$ cat config.mk
export PLATFORM = ihp-sg13g2
export DESIGN_NAME = serial_add_ctrl
export DESIGN_NICKNAME = d
export VERILOG_FILES = /design/src/rtl/serial_add_ctrl.sv
export SDC_FILE = /design/constraint.sdc
export NUM_CORES = 1
export LEC_CHECK = 0
export ABC_CLOCK_PERIOD_IN_PS = 820
export BUFFER_PORTS_ARGS = -buffer_cell sg13g2_buf_4
export CELL_PAD_IN_SITES_DETAIL_PLACEMENT = 0
export CELL_PAD_IN_SITES_GLOBAL_PLACEMENT = 1
export CORE_UTILIZATION = 42
export DETAILED_ROUTE_END_ITERATION = 8
export PLACE_DENSITY = 0.79
export SETUP_SLACK_MARGIN = 0.5
export SYNTH_ARGS = -nofsm -noshare
export SYNTH_HDL_FRONTEND = slang
export SYNTH_SLANG_ARGS = --single-unit
export TNS_END_PERCENT = 100
$ cat constraint.sdc
create_clock -name clk -period 0.82 [get_ports clk]
set_input_delay 0.041 -clock clk [delete_from_list [all_inputs] [get_ports clk]]
set_output_delay 0.041 -clock clk [all_outputs]
set_load 0.1 [all_outputs]
$ cat src/rtl/serial_add_ctrl.sv
// Bit-serial adder controller: sequences a single full-adder stage LSB-first
// across WIDTH-bit operands, with a start/busy/done handshake.
`timescale 1ns/1ps

module serial_add_ctrl #(
    parameter int WIDTH = 8,
    parameter int CNT_W = $clog2(WIDTH + 1)
) (
    input  logic             clk,
    input  logic             rst_n,
    input  logic             start,
    input  logic [WIDTH-1:0] a,
    input  logic [WIDTH-1:0] b,
    input  logic             cin,
    output logic             busy,
    output logic             done,
    output logic [WIDTH-1:0] sum,
    output logic             cout,
    output logic [1:0]       state_dbg
);

    // Handshake: start is a request taken only in IDLE (the accept edge);
    // busy is high for exactly WIDTH cycles after acceptance, then done
    // pulses for one cycle with sum/cout already valid. No back-pressure.

    // Encoding chosen so busy and done are direct state flop bits.
    typedef enum logic [1:0] {
        S_IDLE = 2'b00,
        S_RUN  = 2'b01,
        S_DONE = 2'b10
    } state_t;

    state_t           state;
    state_t           state_nxt;

    logic [WIDTH-1:0] a_sh;
    logic [WIDTH-1:0] b_sh;
    logic [WIDTH-1:0] r_sh;
    logic [WIDTH-1:0] r_nxt;
    logic             carry;
    logic [CNT_W-1:0] cnt;

    logic             fa_sum;
    logic             fa_carry;
    logic             last_bit;

    // The single full-adder stage.
    assign fa_sum   = a_sh[0] ^ b_sh[0] ^ carry;
    assign fa_carry = (a_sh[0] & b_sh[0]) | (a_sh[0] & carry) | (b_sh[0] & carry);

    // New bit enters at the MSB so the result lands in place after WIDTH shifts.
    assign r_nxt    = (r_sh >> 1) | (WIDTH'(fa_sum) << (WIDTH - 1));
    assign last_bit = (cnt == CNT_W'(WIDTH - 1));

    // State register
    always_ff @(posedge clk or negedge rst_n) begin
        if (!rst_n) begin
            state <= S_IDLE;
        end else begin
            state <= state_nxt;
        end
    end

    // Next-state logic
    always_comb begin
        state_nxt = state;
        case (state)
            S_IDLE:  if (start)    state_nxt = S_RUN;
            S_RUN:   if (last_bit) state_nxt = S_DONE;
            S_DONE:                state_nxt = S_IDLE;
            default:               state_nxt = S_IDLE;
        endcase
    end

    // Output decode
    always_comb begin
        busy      = state[0];
        done      = state[1];
        state_dbg = state;
    end

    // Datapath: operand shifters, carry flop, bit counter and result registers.
    always_ff @(posedge clk or negedge rst_n) begin
        if (!rst_n) begin
            a_sh  <= '0;
            b_sh  <= '0;
            r_sh  <= '0;
            carry <= 1'b0;
            cnt   <= '0;
            sum   <= '0;
            cout  <= 1'b0;
        end else begin
            case (state)
                S_IDLE: begin
                    if (start) begin
                        a_sh  <= a;
                        b_sh  <= b;
                        carry <= cin;
                        r_sh  <= '0;
                        cnt   <= '0;
                    end
                end
                S_RUN: begin
                    a_sh  <= a_sh >> 1;
                    b_sh  <= b_sh >> 1;
                    r_sh  <= r_nxt;
                    carry <= fa_carry;
                    cnt   <= cnt + 1'b1;
                    // sum/cout keep the previous result until this final bit.
                    if (last_bit) begin
                        sum  <= r_nxt;
                        cout <= fa_carry;
                    end
                end
                default: ;
            endcase
        end
    end

endmodule

Yosys cells after proc, flatten, opt, wreduce, memory -nomap -nowiden
Cells that the tools add are included.
{"block": "word_totals", "rom_bits": 0, "mem_count": 0, "latch_bits": 0, "inputBits": 20, "ram_bits": 0, "reg_bits": 40, "out_inout_bits": 13, "elab_cells": 39}
{"block": "classes", "n_lt_le_gt_ge": 0, "bitwise_logic": 8, "shifts": 0, "div": 0, "n_addsub": 1, "multipliers": 0, "n_reduce_logical": 5, "eq_ne": 4, "n_mux": 13}
{"operator": "8-bit one-hot mux with 2 select lines", "n": 3}
{"operator": "8-bit two-way mux", "n": 3}
{"operator": "7-bit by 8-bit bitwise OR with 8-bit output", "n": 1}
{"operator": "4-bit one-hot mux with 2 select lines", "n": 1}
{"operator": "2-bit AND reduction", "n": 3}
{"operator": "4-bit by 1-bit adder with 4-bit output, second input constant", "n": 1}
{"operator": "4-bit by 3-bit equality test with 1-bit output, second input constant", "n": 1}
{"operator": "2-bit two-way mux", "n": 2}
{"operator": "4-bit two-way mux", "n": 1}
{"operator": "2-bit inequality test, second input constant", "n": 2}
{"operator": "2-bit one-hot mux with 2 select lines", "n": 1}
{"operator": "1-bit AND", "n": 3}
{"operator": "2-bit by 1-bit equality test with 1-bit output, second input constant", "n": 1}
{"operator": "2-bit zero test", "n": 1}
{"operator": "1-bit bitwise OR", "n": 2}
{"operator": "1-bit one-hot mux with 2 select lines", "n": 1}
{"operator": "2-bit nonzero test", "n": 1}
{"operator": "1-bit bitwise XOR", "n": 2}
{"operator": "1-bit two-way mux", "n": 1}

Longest topological paths before layout
Gate-level depths: netlist of the first run.
{"block": "logic_depth", "ltp_word": 4, "mapped_depth": 6, "depth_no_buf": 3}

Worst setup path before layout of the first run
OpenSTA, ideal clock, no wires.
{"block": "synth_path", "kind": "register to register", "from": "register state[1], in the netlist state_dbg[1]", "to": "register b_sh[0]", "path_stages_with_launch": 6, "arrival_ns": 1.085, "slack_ns": -0.386, "required_time_ns": 0.698, "setup_time_ns": 0.122, "synth_period_minus_slack_ns": 1.206, "path_buffers": 2, "cell_sequence": "dfrbpq_1 -> buf_8 -> nand2b_1 -> buf_8 -> mux2_1 -> mux2_1"}
{"block": "synth_via", "elab_chain_len": 3, "word_cells_on_any_way": 6, "cone_classes": "2 x eq/ne; 1 x mux; 3 x reduce/logical"}
{"item": "start, declared", "line": "33", "text": "state_t state;"}
{"item": "start signal, assigned", "line": "60", "text": "state <= state_nxt;"}
{"item": "2-bit by 1-bit equality test with 1-bit output or 2-bit zero test (tied branches)", "line": "93", "text": "case (state)"}
{"item": "2-bit nonzero test (no line) or 2-bit inequality test (tied branches)"}
{"item": "2-bit AND reduction (no line)"}
{"item": "end signal, assigned", "line": "105", "text": "b_sh <= b_sh >> 1;"}
{"item": "end, declared", "line": "37", "text": "logic [WIDTH-1:0] b_sh;"}
Parallel ways exist; a longest one is shown, timed or not.
A chain may end at the register's enable or synchronous reset.

Worst setup path after layout of the first run
{"block": "layout_path", "from": "register state[1], in the netlist state_dbg[1]", "to": "register cnt[0]"}
{"block": "layout_via", "elab_chain_len": 3, "word_cells_on_any_way": 6, "cone_classes": "2 x eq/ne; 1 x mux; 3 x reduce/logical"}
{"item": "2-bit by 1-bit equality test with 1-bit output or 2-bit zero test (tied branches)", "line": "93"}
{"item": "2-bit nonzero test (no line) or 2-bit inequality test (tied branches)"}
{"item": "2-bit AND reduction (no line)"}
{"item": "end signal, assigned", "line": "108", "text": "cnt <= cnt + 1'b1;"}
{"item": "end, declared", "line": "41", "text": "logic [CNT_W-1:0] cnt;"}
Parallel ways exist; a longest one is shown, timed or not.

==> results.txt, run 1 <==
- In this design, the critical path's most frequently occurring cell is sg13g2_buf_8.
* Clock slew seen by the registers of the worst setup and hold paths: 0.04 ns
- From bottom edge to top edge, the die measures 123 µm.
* CTS tree: built
- Syn avg cell area: 22.8 µm²
- 0 antenna diodes ended up in the layout.
* DRC Markers: 0
- In the global route stage, overall resource usage came out at 5.78%.
- The layout has 339 filler cells.
* Tcrit/Tclk final: 109%
- Setup repair after global routing missed its margin: true
* GRT Metal3 Usage: 8.20%
- In the global route stage, Metal2 resource usage came out at 16.0%.
- CP Buf/Inv Count: 3
- Maximum number of pins on one net before global-route repair: 9
- Core box area: 7640 µm²
- Number of detailed-route iterations in the first pass: 4
- After synthesis, the netlist uses 24 different library cells.
- Number of placement rows: 23
- The largest individual stage delay along the critical path comes from the cell sg13g2_dfrbpq_2.
* Share of synthesized area occupied by flip-flops and latches: 58.2%
- The detailed router put a total of 3.79 mm of wire on Metal2.
- The clock arrives with 0.0114 ns of skew.
- The post-route netlist has 41.1% of its cells at a drive strength greater than 1.
* Sequence of cells on the critical path: buf_8, buf_16, nor2b_2, nor2_2, buf_8, mux2_2
- DR vias/cell: 5.90
- Relative slew slack: 93.9%
- Num Clock Sinks: 39
- Well-tap cell count: 0
- The final max-slew violation count was 0.
- Routed Metal3 length: 2.64 mm
* Leak: 0.218 µW
- Layout Nets: 251
- Along the worst path, the maximum fanout reaches 8.
* Setup total negative slack: -1.01 ns
- Counting along the longest clock path gives a buffer depth of 2.
- The critical path is of the register to register type.
- Global routing used 0% of the available Metal4 tracks.
- Pins over their fanout limit: 0
* Post-detailed-route count of antenna-violating nets: 0
- Largest incremental delay on the critical path: 0.21 ns
* Number of top-level design ports: 33
- The via count of the first global-routing pass is 1,470.
- Routed WL per cell: 28.0 µm
- After global routing the overflow that remains totals 0.
- Power per Cell Area: 1900 nW/µm²
- The HPWL after detailed placement is 4.40 mm.
- Syn. warnings: 1
- Drt total wl: 6.60 mm
* Clock buffers created by TritonCTS: 9
- Of all cell types, the one taking the most synthesized area is sg13g2_dfrbpq_1.
- Sorting the synthesized cells by area gives the leading types as sg13g2_dfrbpq_1 58%, sg13g2_mux2_1 17%, sg13g2_buf_8 2.9%.
- The routed design uses 167 µm of Metal4 wire.
* First-pass GRT wire length: 9.75 mm
* Die boundary width: 123 µm
- Final hold violation count: 0
* Overall power: 9720 µW
* Violated checks: negative setup slack
* Initial cell density of the core: 43.0%
* Sort of element at the start of the critical path: register
* Category of cells accounting for the largest share of critical-path delay: buffers and inverters
- Max capacitance violation total: 0
- Status: finished, violations left
- After global routing, the most crowded layer is Metal2.
- The worst setup path is captured at a register.
- Data on the critical path arrives at its endpoint at 1.01 ns.
* Routability-driven placement congestion ratio: 0.502
- Fmax: 1110 MHz
* Data required time of the critical path: 0.93 ns
- Post-synth top area share: 58.2%
* Area of the die: 15,200 µm²
- The initial antenna violation count was 0.
- The H-tree was split into 3 levels.
- Flop and latch count out of synthesis: 39
- Count of vias placed by the detailed router: 1,393
* Crit path setup slack, layout: -0.0771 ns
- Worst R2R Setup Slack: -0.08 ns
- In this run the worst hold path is classified as input pin to register.
- For this block, the initial DRC count from the detailed router was 70.
* Time the final worst path needs with I/O delays and setup: 0.897 ns
* Syn Std Cell Area: 3280 µm²
- Post-synthesis instance total: 144
* Setup-failing EPs final: 26
- Skew-Pair Late Insertion Delay: 0.23 ns
- Area Overhead vs Synth: 55.9%
- Post-synth net total: 164
- Peak ir drop on the vdd network: 13.0 mV
* Clock Root Buffer: sg13g2_buf_4
* Worst slew pin tran: 0.153 ns
- Input/output buffers: 32
## worst paths after layout
path	endpoint	start	depth (start not counted)
hold reg to reg	a_sh[3]	a_sh[3]	2
hold / removal	b_sh[7]	b[7]	3
setup / recovery	cnt[0]	state_dbg[1]	6
max in group asynchronous	cnt[2]	rst_n	3
min in group asynchronous	r_sh[1]	rst_n	1
setup reg to reg	cnt[0]	state_dbg[1]	6
## final cells by class
class                   count  area, µm²  share of cell area [%]
repair buffers             85       1740                    33.9
multi-input cells          94       1250                    24.5
clock buffers              15        174                    3.40
clock inverters             1       5.44                   0.106
flip-flops and latches     39       1940                    37.8
inverters                   2       12.7                   0.248
## cells in the final DEF (no fill, tap or decap)
cell type and count:
sg13g2_nor2b_2 6, sg13g2_a21o_1 7, sg13g2_a21oi_1 1, sg13g2_buf_4 28
sg13g2_and2_1 7, sg13g2_inv_1 2, sg13g2_nor3_1 1, sg13g2_mux2_2 3
sg13g2_dfrbpq_2 14, sg13g2_nand3_1 10, sg13g2_nand2b_2 1, sg13g2_inv_2 1
sg13g2_mux2_1 31, sg13g2_nand2_1 2, sg13g2_nor2_2 2, sg13g2_buf_2 7
sg13g2_dfrbpq_1 25, sg13g2_a22oi_1 5, sg13g2_o21ai_1 8, sg13g2_nand3b_1 2
sg13g2_nand2b_1 2, sg13g2_nor2_1 2, sg13g2_buf_16 19, sg13g2_buf_8 15
sg13g2_nor3_2 1, sg13g2_xnor2_1 2, sg13g2_and3_1 1, sg13g2_buf_1 31
## tightest hold or removal path: stages
cell            delay (ns)
sg13g2_buf_4          0.06
sg13g2_nand2_1        0.04
sg13g2_o21ai_1        0.05
## cells in the mapped netlist, drive strengths merged
cell type / n
xnor2: 2
dfrbpq: 39
mux2: 34
nor2: 4
o21ai: 8
a21o: 7
and3: 1
nand3b: 2
and2: 7
a21oi: 1
inv: 2
nand3: 10
nand2: 2
buf: 9
nand2b: 3
nor3: 2
nor2b: 6
a22oi: 5
## stage by stage
stage	util [%]	area (µm²)	setup WS, ns	instances	hold WS (ns)
floorplan	-	3340	-0.200	144	0.138
global placement	51.4	3930	-0.0121	196	0.228
detailed placement	51.4	3930	-0.0472	196	0.235
CTS	61.8	4720	-0.0491	223	-0.00251
global route	67.0	5120	-0.133	236	-0.00436
finish	67.0	5120	-0.0771	236	0.00160
## report_power, final
group          internal [µW]  switching (µW)
sequential              3710             382
combinational           2780            1920
clock                    488             443
total                   6980            2740
## layer usage
metal | share of wire (%) | vias to the layer above
Metal5 | 0 | -
Metal4 | 2.5 | 0
Metal2 | 57 | 656
Metal1 | - | 718
Metal3 | 40 | 19
## logic make-up (layout without fill, tap and decap cells)
kind of cell	count (synthesis)	after routing	share of synthesized area, %
and+or+nand+nor	37	37	10.8
muxes	34	34	19.0
buffers and inverters	11	103	4.36
xor gates and xnor gates	2	2	0.884
DFF	39	39	58.2
AOI/OAI and AO/OA	21	21	6.85
## what timing repair did
| item | in CTS | in global routing |
|---|---|---|
| pin swaps | 6 | 14 |
| endpoints found under the hold margin | 1 | 1 |
| setup buffers | 11 | 13 |
| gates resized for setup | 46 | 30 |
| endpoints found under the setup margin | 60 | 52 |
## sequential cells by signal, indices dropped and copies added (netlist names)
name	flops
sum	8
carry	1
cnt	4
a_sh	8
state_dbg	2
cout	1
r_sh	7
b_sh	8
Note: power is estimated with default switching activity, not from simulation.
==> inputs of run 2 (changes only) <==
- CORE_MARGIN: not set -> 24
==> results.txt, run 2 (synthesized netlist as in run 1, its figures left out) <==
- Layout Nets: 247 (-1.6%)
* First-pass GRT wire length: 9.21 mm (-5.5%)
- In this run the worst hold path is classified as input pin to register.
- The horizontal die dimension was 136 µm (+11%).
- Crit path setup slack, layout: -0.0732 ns (+0.00387 ns)
* Antenna violations before repair: 0 (unchanged)
* Post-detailed-route count of antenna-violating nets: 0 (unchanged)
- Worst reg2reg endpoint: sum[6]
- Leak: 0.213 µW (-2.1%)
- Final hold violation count: 0 (unchanged)
- Area Overhead vs Synth: 43.2%
- HPWL Detailed: 4.29 mm (-2.5%)
- Number of fillers in the final layout: 341 (+0.59%)
* Pre-CTS worst setup slack: -0.0536 ns (-0.00637 ns)
- The number of buffers created by CTS is 9 (unchanged).
- Worst flop-to-flop path startpoint: state_dbg[1]
- Maximum number of pins on one net before global-route repair: 9 (unchanged)
* Routability-driven placement congestion ratio: 0.472 (-6.0%)
- Skew-Pair Late Insertion Delay: 0.23 ns (about the same)
- The via density per instance came to 5.78 (-2.0%).
* Tcrit/Tclk final: 109% (-0.47 points)
* CTS tree: built
- The tree is rooted in a sg13g2_buf_4.
- The area used by sequential logic in the layout was 1930 µm² (-0.28%).
- Time the final worst path needs with I/O delays and setup: 0.893 ns (-0.00387 ns)
* Worst Setup SP: state_dbg[1]
- Initial cell density of the core: 44.7% (+1.7 points)
- Peak ir drop on the vdd network: 16.5 mV (+27%)
- Number of non-filler instances in the completed layout: 232 (-1.7%)
- Setup repair after global routing could not meet its margin everywhere.
* Type of element capturing the critical path: register
- The number of port buffers is 32 (unchanged).
- Pins over their fanout limit: 0 (unchanged)
* Clock slew seen by the registers of the worst setup and hold paths: 0.04 ns (about the same)
- Number of top-level design ports: 33 (unchanged)
* Status: finished, violations left
- The total global routing track utilization came to 4.65% (-1.1 points).
- Worst hold path startpoint: b[7]
- Leaving out fill and tap cells, the most frequent cells in the layout are 36 x sg13g2_buf_1, 31 x sg13g2_mux2_1, 30 x sg13g2_buf_4, 28 x sg13g2_dfrbpq_1, 12 x sg13g2_buf_16.
- The detailed-router iteration count before antenna repair is 4 (unchanged).
* Worst R2R Setup Slack: -0.07 ns (about the same)
- The transition at the pin with the smallest max-transition slack is 0.190 ns (+0.0362 ns).
- Y dimension of the die: 136 µm (+11%)
- Fmax: 1120 MHz (+0.43%)
* Max Clock Skew: 0.00708 ns (-0.00437 ns)
- The area inside the core boundary was 7340 µm² (-3.8%).
- The leftover overflow at the end of global routing was 0 (unchanged).
- The fraction of final layout cells with drive strength greater than 1 came to 34.1% (-7.0 points).
- The critical path is of the register to register type.
- Worst Path Arrival: 1.00 ns (about the same)
- Violated checks: negative setup slack
* Count of H-tree levels built during CTS: 3 (unchanged)
- Routed WL per cell: 24.9 µm (-11%)
- Hold slack final: 0.00484 ns (+0.00324 ns)
* Worst R2R Path Depth: 4 (-2)
* Via count of the first global-routing pass: 1,461 (-0.61%)
- DRC Markers: 0 (unchanged)
- The total non-filler cell area in the finished layout is 4700 µm² (-8.1%).
- Num Clock Sinks: 39 (unchanged)
* Worst-path maximum fanout: 4 (-4)
- Max-slew violations: 0 (unchanged)
- The power density over the cells was 1890 nW/µm² (-0.29%).
- Area of the die: 18,600 µm² (+22%)
- Max capacitance violation total: 0 (unchanged)
* Relative slew slack: 92.4% (-1.4 points)
* Ant. Diodes: 0 (unchanged)
- Number of placement rows: 22 (-4.3%)
- The standard cell area after detailed placement came to 3940 µm² (+0.32%).
- Hold Path Depth: 3 (unchanged)
- Regs by FF count: a_sh: 8 flops, b_sh: 8 flops, sum: 8 flops
* Count of vias placed by the detailed router: 1,342 (-3.7%)
- The number of DRC markers in iteration 0 came to 97 (+39%).
- Walking the worst path, the cells encountered are nand2b_1, nor3_2, buf_2, mux2_1.
* Commonest non-fill, non-tap cell in the layout: sg13g2_buf_1
- DP Cell Count: 199 (+1.5%)
* Well-tap cell count: 0 (unchanged)
* Setup-failing EPs final: 32 (+23%)
* Sink of the worst hold path: b_sh[7]
- Core Util, Final: 64.0% (-3.0 points)
- The worst stage delay on the critical path was 0.20 ns (about the same).
* Sort of element at the start of the critical path: register
- Longest Clk Path Bufs: 2 (unchanged)
* Area of the multi-input gates: 1240 µm² (-1.4%)
* Worst path slowest cell: sg13g2_dfrbpq_2
* Data required time of the critical path: 0.93 ns (about the same)
* Drt total wl: 5.79 mm (-12%)
==> run 2: worst max-delay path by stage <==
| stage | to | slack, ns |
|---|---|---|
| 3_3_place_gp | sum[5] | -0.04 |
| 6_report | sum[6] | -0.07 |
| 2_1_floorplan | b_sh[0] | -0.20 |
| 4_1_cts | sum[6] | -0.05 |
| 3_5_place_dp | sum[5] | -0.05 |
| 5_1_grt | sum[6] | -0.13 |
==> run 2: worst max-delay path, delay by kind of cell (launching register included) <==
| family | cells | cell delay (ns) |
|---|---|---|
| flops | 1 | 0.20 |
| buf+inv | 1 | 0.14 |
| mux | 1 | 0.16 |
| simple gates | 2 | 0.27 |
==> run 2: layer usage <==
metal / GRT usage [%] / vias to the layer above / wire length [µm]
Metal1: - / 711 / -
Metal2: 12.2 / 619 / 3110
Metal3: 7.02 / 12 / 2610
Metal4: 0 / 0 / 74
Metal5: 0 / - / 0
==> run 2: layout make-up <==
type	instances	area share (%)
clock inverters	1	0.116
inverters	2	0.231
clock buffers	15	3.70
multi-input cells	94	26.3
repair buffers	81	28.6
flip-flops and latches	39	41.0
==> run 2: what timing repair did <==
action | CTS | global route
setup endpoints to repair | 52 | 52
gates resized for setup | 32 | 7
pin swaps | 6 | 1
setup buffers | 15 | 2
hold endpoints to repair | 1 | 1
==> run 2: power by group <==
part / total, µW / switching (µW) / internal [µW]
sequential: 4050 / 353 / 3700
clock: 922 / 434 / 487
combinational: 3930 / 1710 / 2220
==> run 2: through the flow <==
stage / TNS, ns / total power, µW
5_1_grt: -2.97 / 9310
3_3_place_gp: -0.336 / 6970
3_5_place_dp: -0.584 / 7040
6_report: -1.24 / 8900
2_1_floorplan: -5.76 / 6240
4_1_cts: -0.978 / 8820
==> inputs of run 3 (changes only) <==
- CORE_MARGIN: 24 -> 20
- CTS_BUF_LIST: not set -> sg13g2_buf_4 sg13g2_buf_8 sg13g2_buf_16
- HOLD_SLACK_MARGIN: not set -> 0.15
==> results.txt, run 3 (synthesized netlist as in run 1, its figures left out) <==
* Clock slew seen by the registers of the worst setup and hold paths: 0.04 ns (about the same)
* DP Cell Count: 200 (+0.50%)
- The clock sink count was 39 (unchanged).
* Post-detailed-route count of antenna-violating nets: 0 (unchanged)
* Worst-path maximum fanout: 6 (+2)
* Ant. Diodes: 0 (unchanged)
- Worst path slowest cell: sg13g2_dfrbpq_1
- Worst flop-to-flop path startpoint: cnt[1]
- Worst Path Arrival: 1.02 ns (+0.02 ns)
- Wire length on Metal4: 132 µm (+78%)
- Largest incremental delay on the critical path: 0.20 ns (about the same)
* CP Buf/Inv Count: 1 (unchanged)
- The number of cells traversed by the worst register-to-register path came to 4 (unchanged).
- GRT Overall Usage: 5.42% (+0.77 points)
- Die boundary width: 128 µm (-5.9%)
- Metal2 Wirelength: 3.55 mm (+14%)
* Routed Metal3 length: 2.54 mm (-2.7%)
- Number of DRC violations after detailed-routing iteration 0: 48 (-51%)
- Worst reg2reg endpoint: sum[5]
- Clock Root Buffer: sg13g2_buf_4
* Data required time of the critical path: 0.93 ns (about the same)
- Time the final worst path needs with I/O delays and setup: 0.915 ns (+0.0218 ns)
- The highest ir drop seen on vdd came to 11.9 mV (-28%).
- Relative slew slack: 91.2% (-1.3 points)
* Worst slew pin tran: 0.222 ns (+0.0323 ns)
- The layout filler cell count was 329 (-3.5%).
* Depth of the critical timing path with buffers and inverters included: 4 (unchanged)
* Max Clock Skew: 0.00518 ns (-0.00190 ns)
- Type of the worst min-delay path: input pin to register
- STA classifies the critical path startpoint as a register.
- The number of port buffers was 32 (unchanged).
* Status: finished, violations left
- The wire length of the first global-routing pass is 9.53 mm (+3.4%).
- The final routed wirelength across all metal layers was 6.22 mm (+7.4%).
* Number of detailed-route iterations in the first pass: 4 (unchanged)
- Fmax: 1090 MHz (-2.4%)
* Pins over their fanout limit: 0 (unchanged)
- DRC Markers: 0 (unchanged)
* HPWL Detailed: 4.36 mm (+1.6%)
- Skew-Pair Late Insertion Delay: 0.23 ns (about the same)
- Worst Setup SP: cnt[1]
- In the final layout, the registers with the most flip-flops are a_sh: 8 flops, b_sh: 8 flops, sum: 8 flops.
- Violated checks: negative hold slack, negative setup slack
- The leftover overflow at the end of global routing was 0 (unchanged).
* Sequence of cells on the critical path: nand3_1, nor3_2, buf_8, mux2_2
* Type of element capturing the critical path: register
- The clock tree buffer depth was 2 (unchanged).
- From synthesis to final layout, the design area changed by 49.1%.
- Broken down by cell family, the worst path's largest delay share belongs to simple AND/OR/NAND/NOR gates.
- The count of final setup violators is 29 (-9.4%).
- The floorplan die area came to 16,500 µm² (-11%).
- The placement-stage worst setup slack is -0.0678 ns (-0.0142 ns).
* Routed WL per cell: 26.1 µm (+4.7%)
* Power per Cell Area: 1880 nW/µm² (-0.93%)
* Share of post-route cells with drive strength above 1: 37.0% (+2.9 points)
- The inserted tap cell count was 0 (unchanged).
- The post-layout worst setup margin came to -0.0950 ns (-0.0218 ns).
- The largest net degree at the start of global routing was 9 (unchanged).
- Layout Nets: 253 (+2.4%)
* Count of H-tree levels built during CTS: 3 (unchanged)
* DR vias/cell: 5.76 (-0.41%)
- The top-level port count was 33 (unchanged).
* Hold slack final: -0.0142 ns (-0.0191 ns)
* Critical path destination: sum[5]
- Worst R2R Setup Slack: -0.1 ns (-0.02 ns)
- The site row count is 22 (unchanged).
- Antenna violations before repair: 0 (unchanged)
* Initial cell density of the core: 45.0% (+0.24 points)
- Clock buffers created by TritonCTS: 9 (unchanged)
* Max-slew violations: 0 (unchanged)
- Y dimension of the die: 128 µm (-5.9%)
* Setup repair after global routing missed its margin: true
- TritonCTS built the clock tree.
- Leaving out fill and tap cells, the most frequent cells in the layout are 31 x sg13g2_mux2_1, 30 x sg13g2_buf_1, 29 x sg13g2_buf_4, 26 x sg13g2_dfrbpq_1, 14 x sg13g2_buf_16.
- The final weighted congestion in routability-driven placement came to 0.492 (+4.3%).
- Leaving out fill and tap cells, the most frequent cell in the layout is sg13g2_mux2_1.
- The via count of the first global-routing pass is 1,446 (-1.0%).
- Leak: 0.204 µW (-4.3%)
- The critical path is of the register to register type.
- Final hold violation count: 1 (+1)
* Tcrit/Tclk final: 112% (+2.7 points)
- Core box area: 7300 µm² (-0.54%)
- Max capacitance violation total: 0 (unchanged)
* Number of non-filler instances in the completed layout: 238 (+2.6%)
- Count of vias placed by the detailed router: 1,371 (+2.2%)
-- run 3: worst min-delay path, cell delays in order --
cell,delay (ns)
sg13g2_buf_4,0.06
sg13g2_nand2_1,0.03
sg13g2_o21ai_1,0.05
-- run 3: worst min-delay path by stage --
| stage | to | start | slack, ns | cells past startpoint |
|---|---|---|---|---|
| 3_5_place_dp | b_sh[7] | b[7] | 0.22 | 3 |
| 6_report | b_sh[7] | b[7] | -0.01 | 3 |
| 5_1_grt | b_sh[7] | b[7] | -0.03 | 3 |
| 3_3_place_gp | b_sh[7] | b[7] | 0.23 | 3 |
| 2_1_floorplan | a_sh[0] | rst_n | 0.14 | 0 |
| 4_1_cts | b_sh[7] | b[7] | -0.02 | 3 |
-- run 3: repair_timing --
item / CTS / global route
cloned: 0 / 0
pin swaps: 10 / 9
setup endpoints to repair: 55 / 60
resized for setup: 40 / 16
endpoints found under the hold margin: 22 / 22
setup buffers: 14 / 8
-- run 3: per-stage QoR --
step / cell area [µm²] / TNS [ns] / util (%) / total power (µW)
floorplan: 3340 / -5.76 / - / 6240
global placement: 3960 / -0.347 / 54.2 / 6970
detailed placement: 3960 / -0.653 / 54.2 / 7070
CTS: 4670 / -0.566 / 64.0 / 8910
global route: 4900 / -2.70 / 67.0 / 9560
finish: 4900 / -1.30 / 67.0 / 9180
-- run 3: metal layers --
layer   GRT usage [%]  up-vias  share of wire [%]
Metal5              0        -                  0
Metal4              0        0                2.1
Metal3           7.96       25                 41
Metal2           14.5      624                 57
Metal1              -      722                  -
-- run 3: layout make-up --
| type | count | area (µm²) | area share, % |
|---|---|---|---|
| sequential | 39 | 1930 | 39.5 |
| timing repair buffer | 87 | 1540 | 31.5 |
| multi-input combinational | 94 | 1240 | 25.4 |
| clock buffer | 9 | 131 | 2.67 |
| clock inverter | 7 | 38.1 | 0.778 |
| inverter | 2 | 10.9 | 0.222 |
-- run 3: report_power, final --
part           switching (µW)  internal [µW]
Combinational            1810           2440
Sequential                363           3710
Clock                     441            428
Total                    2610           6570
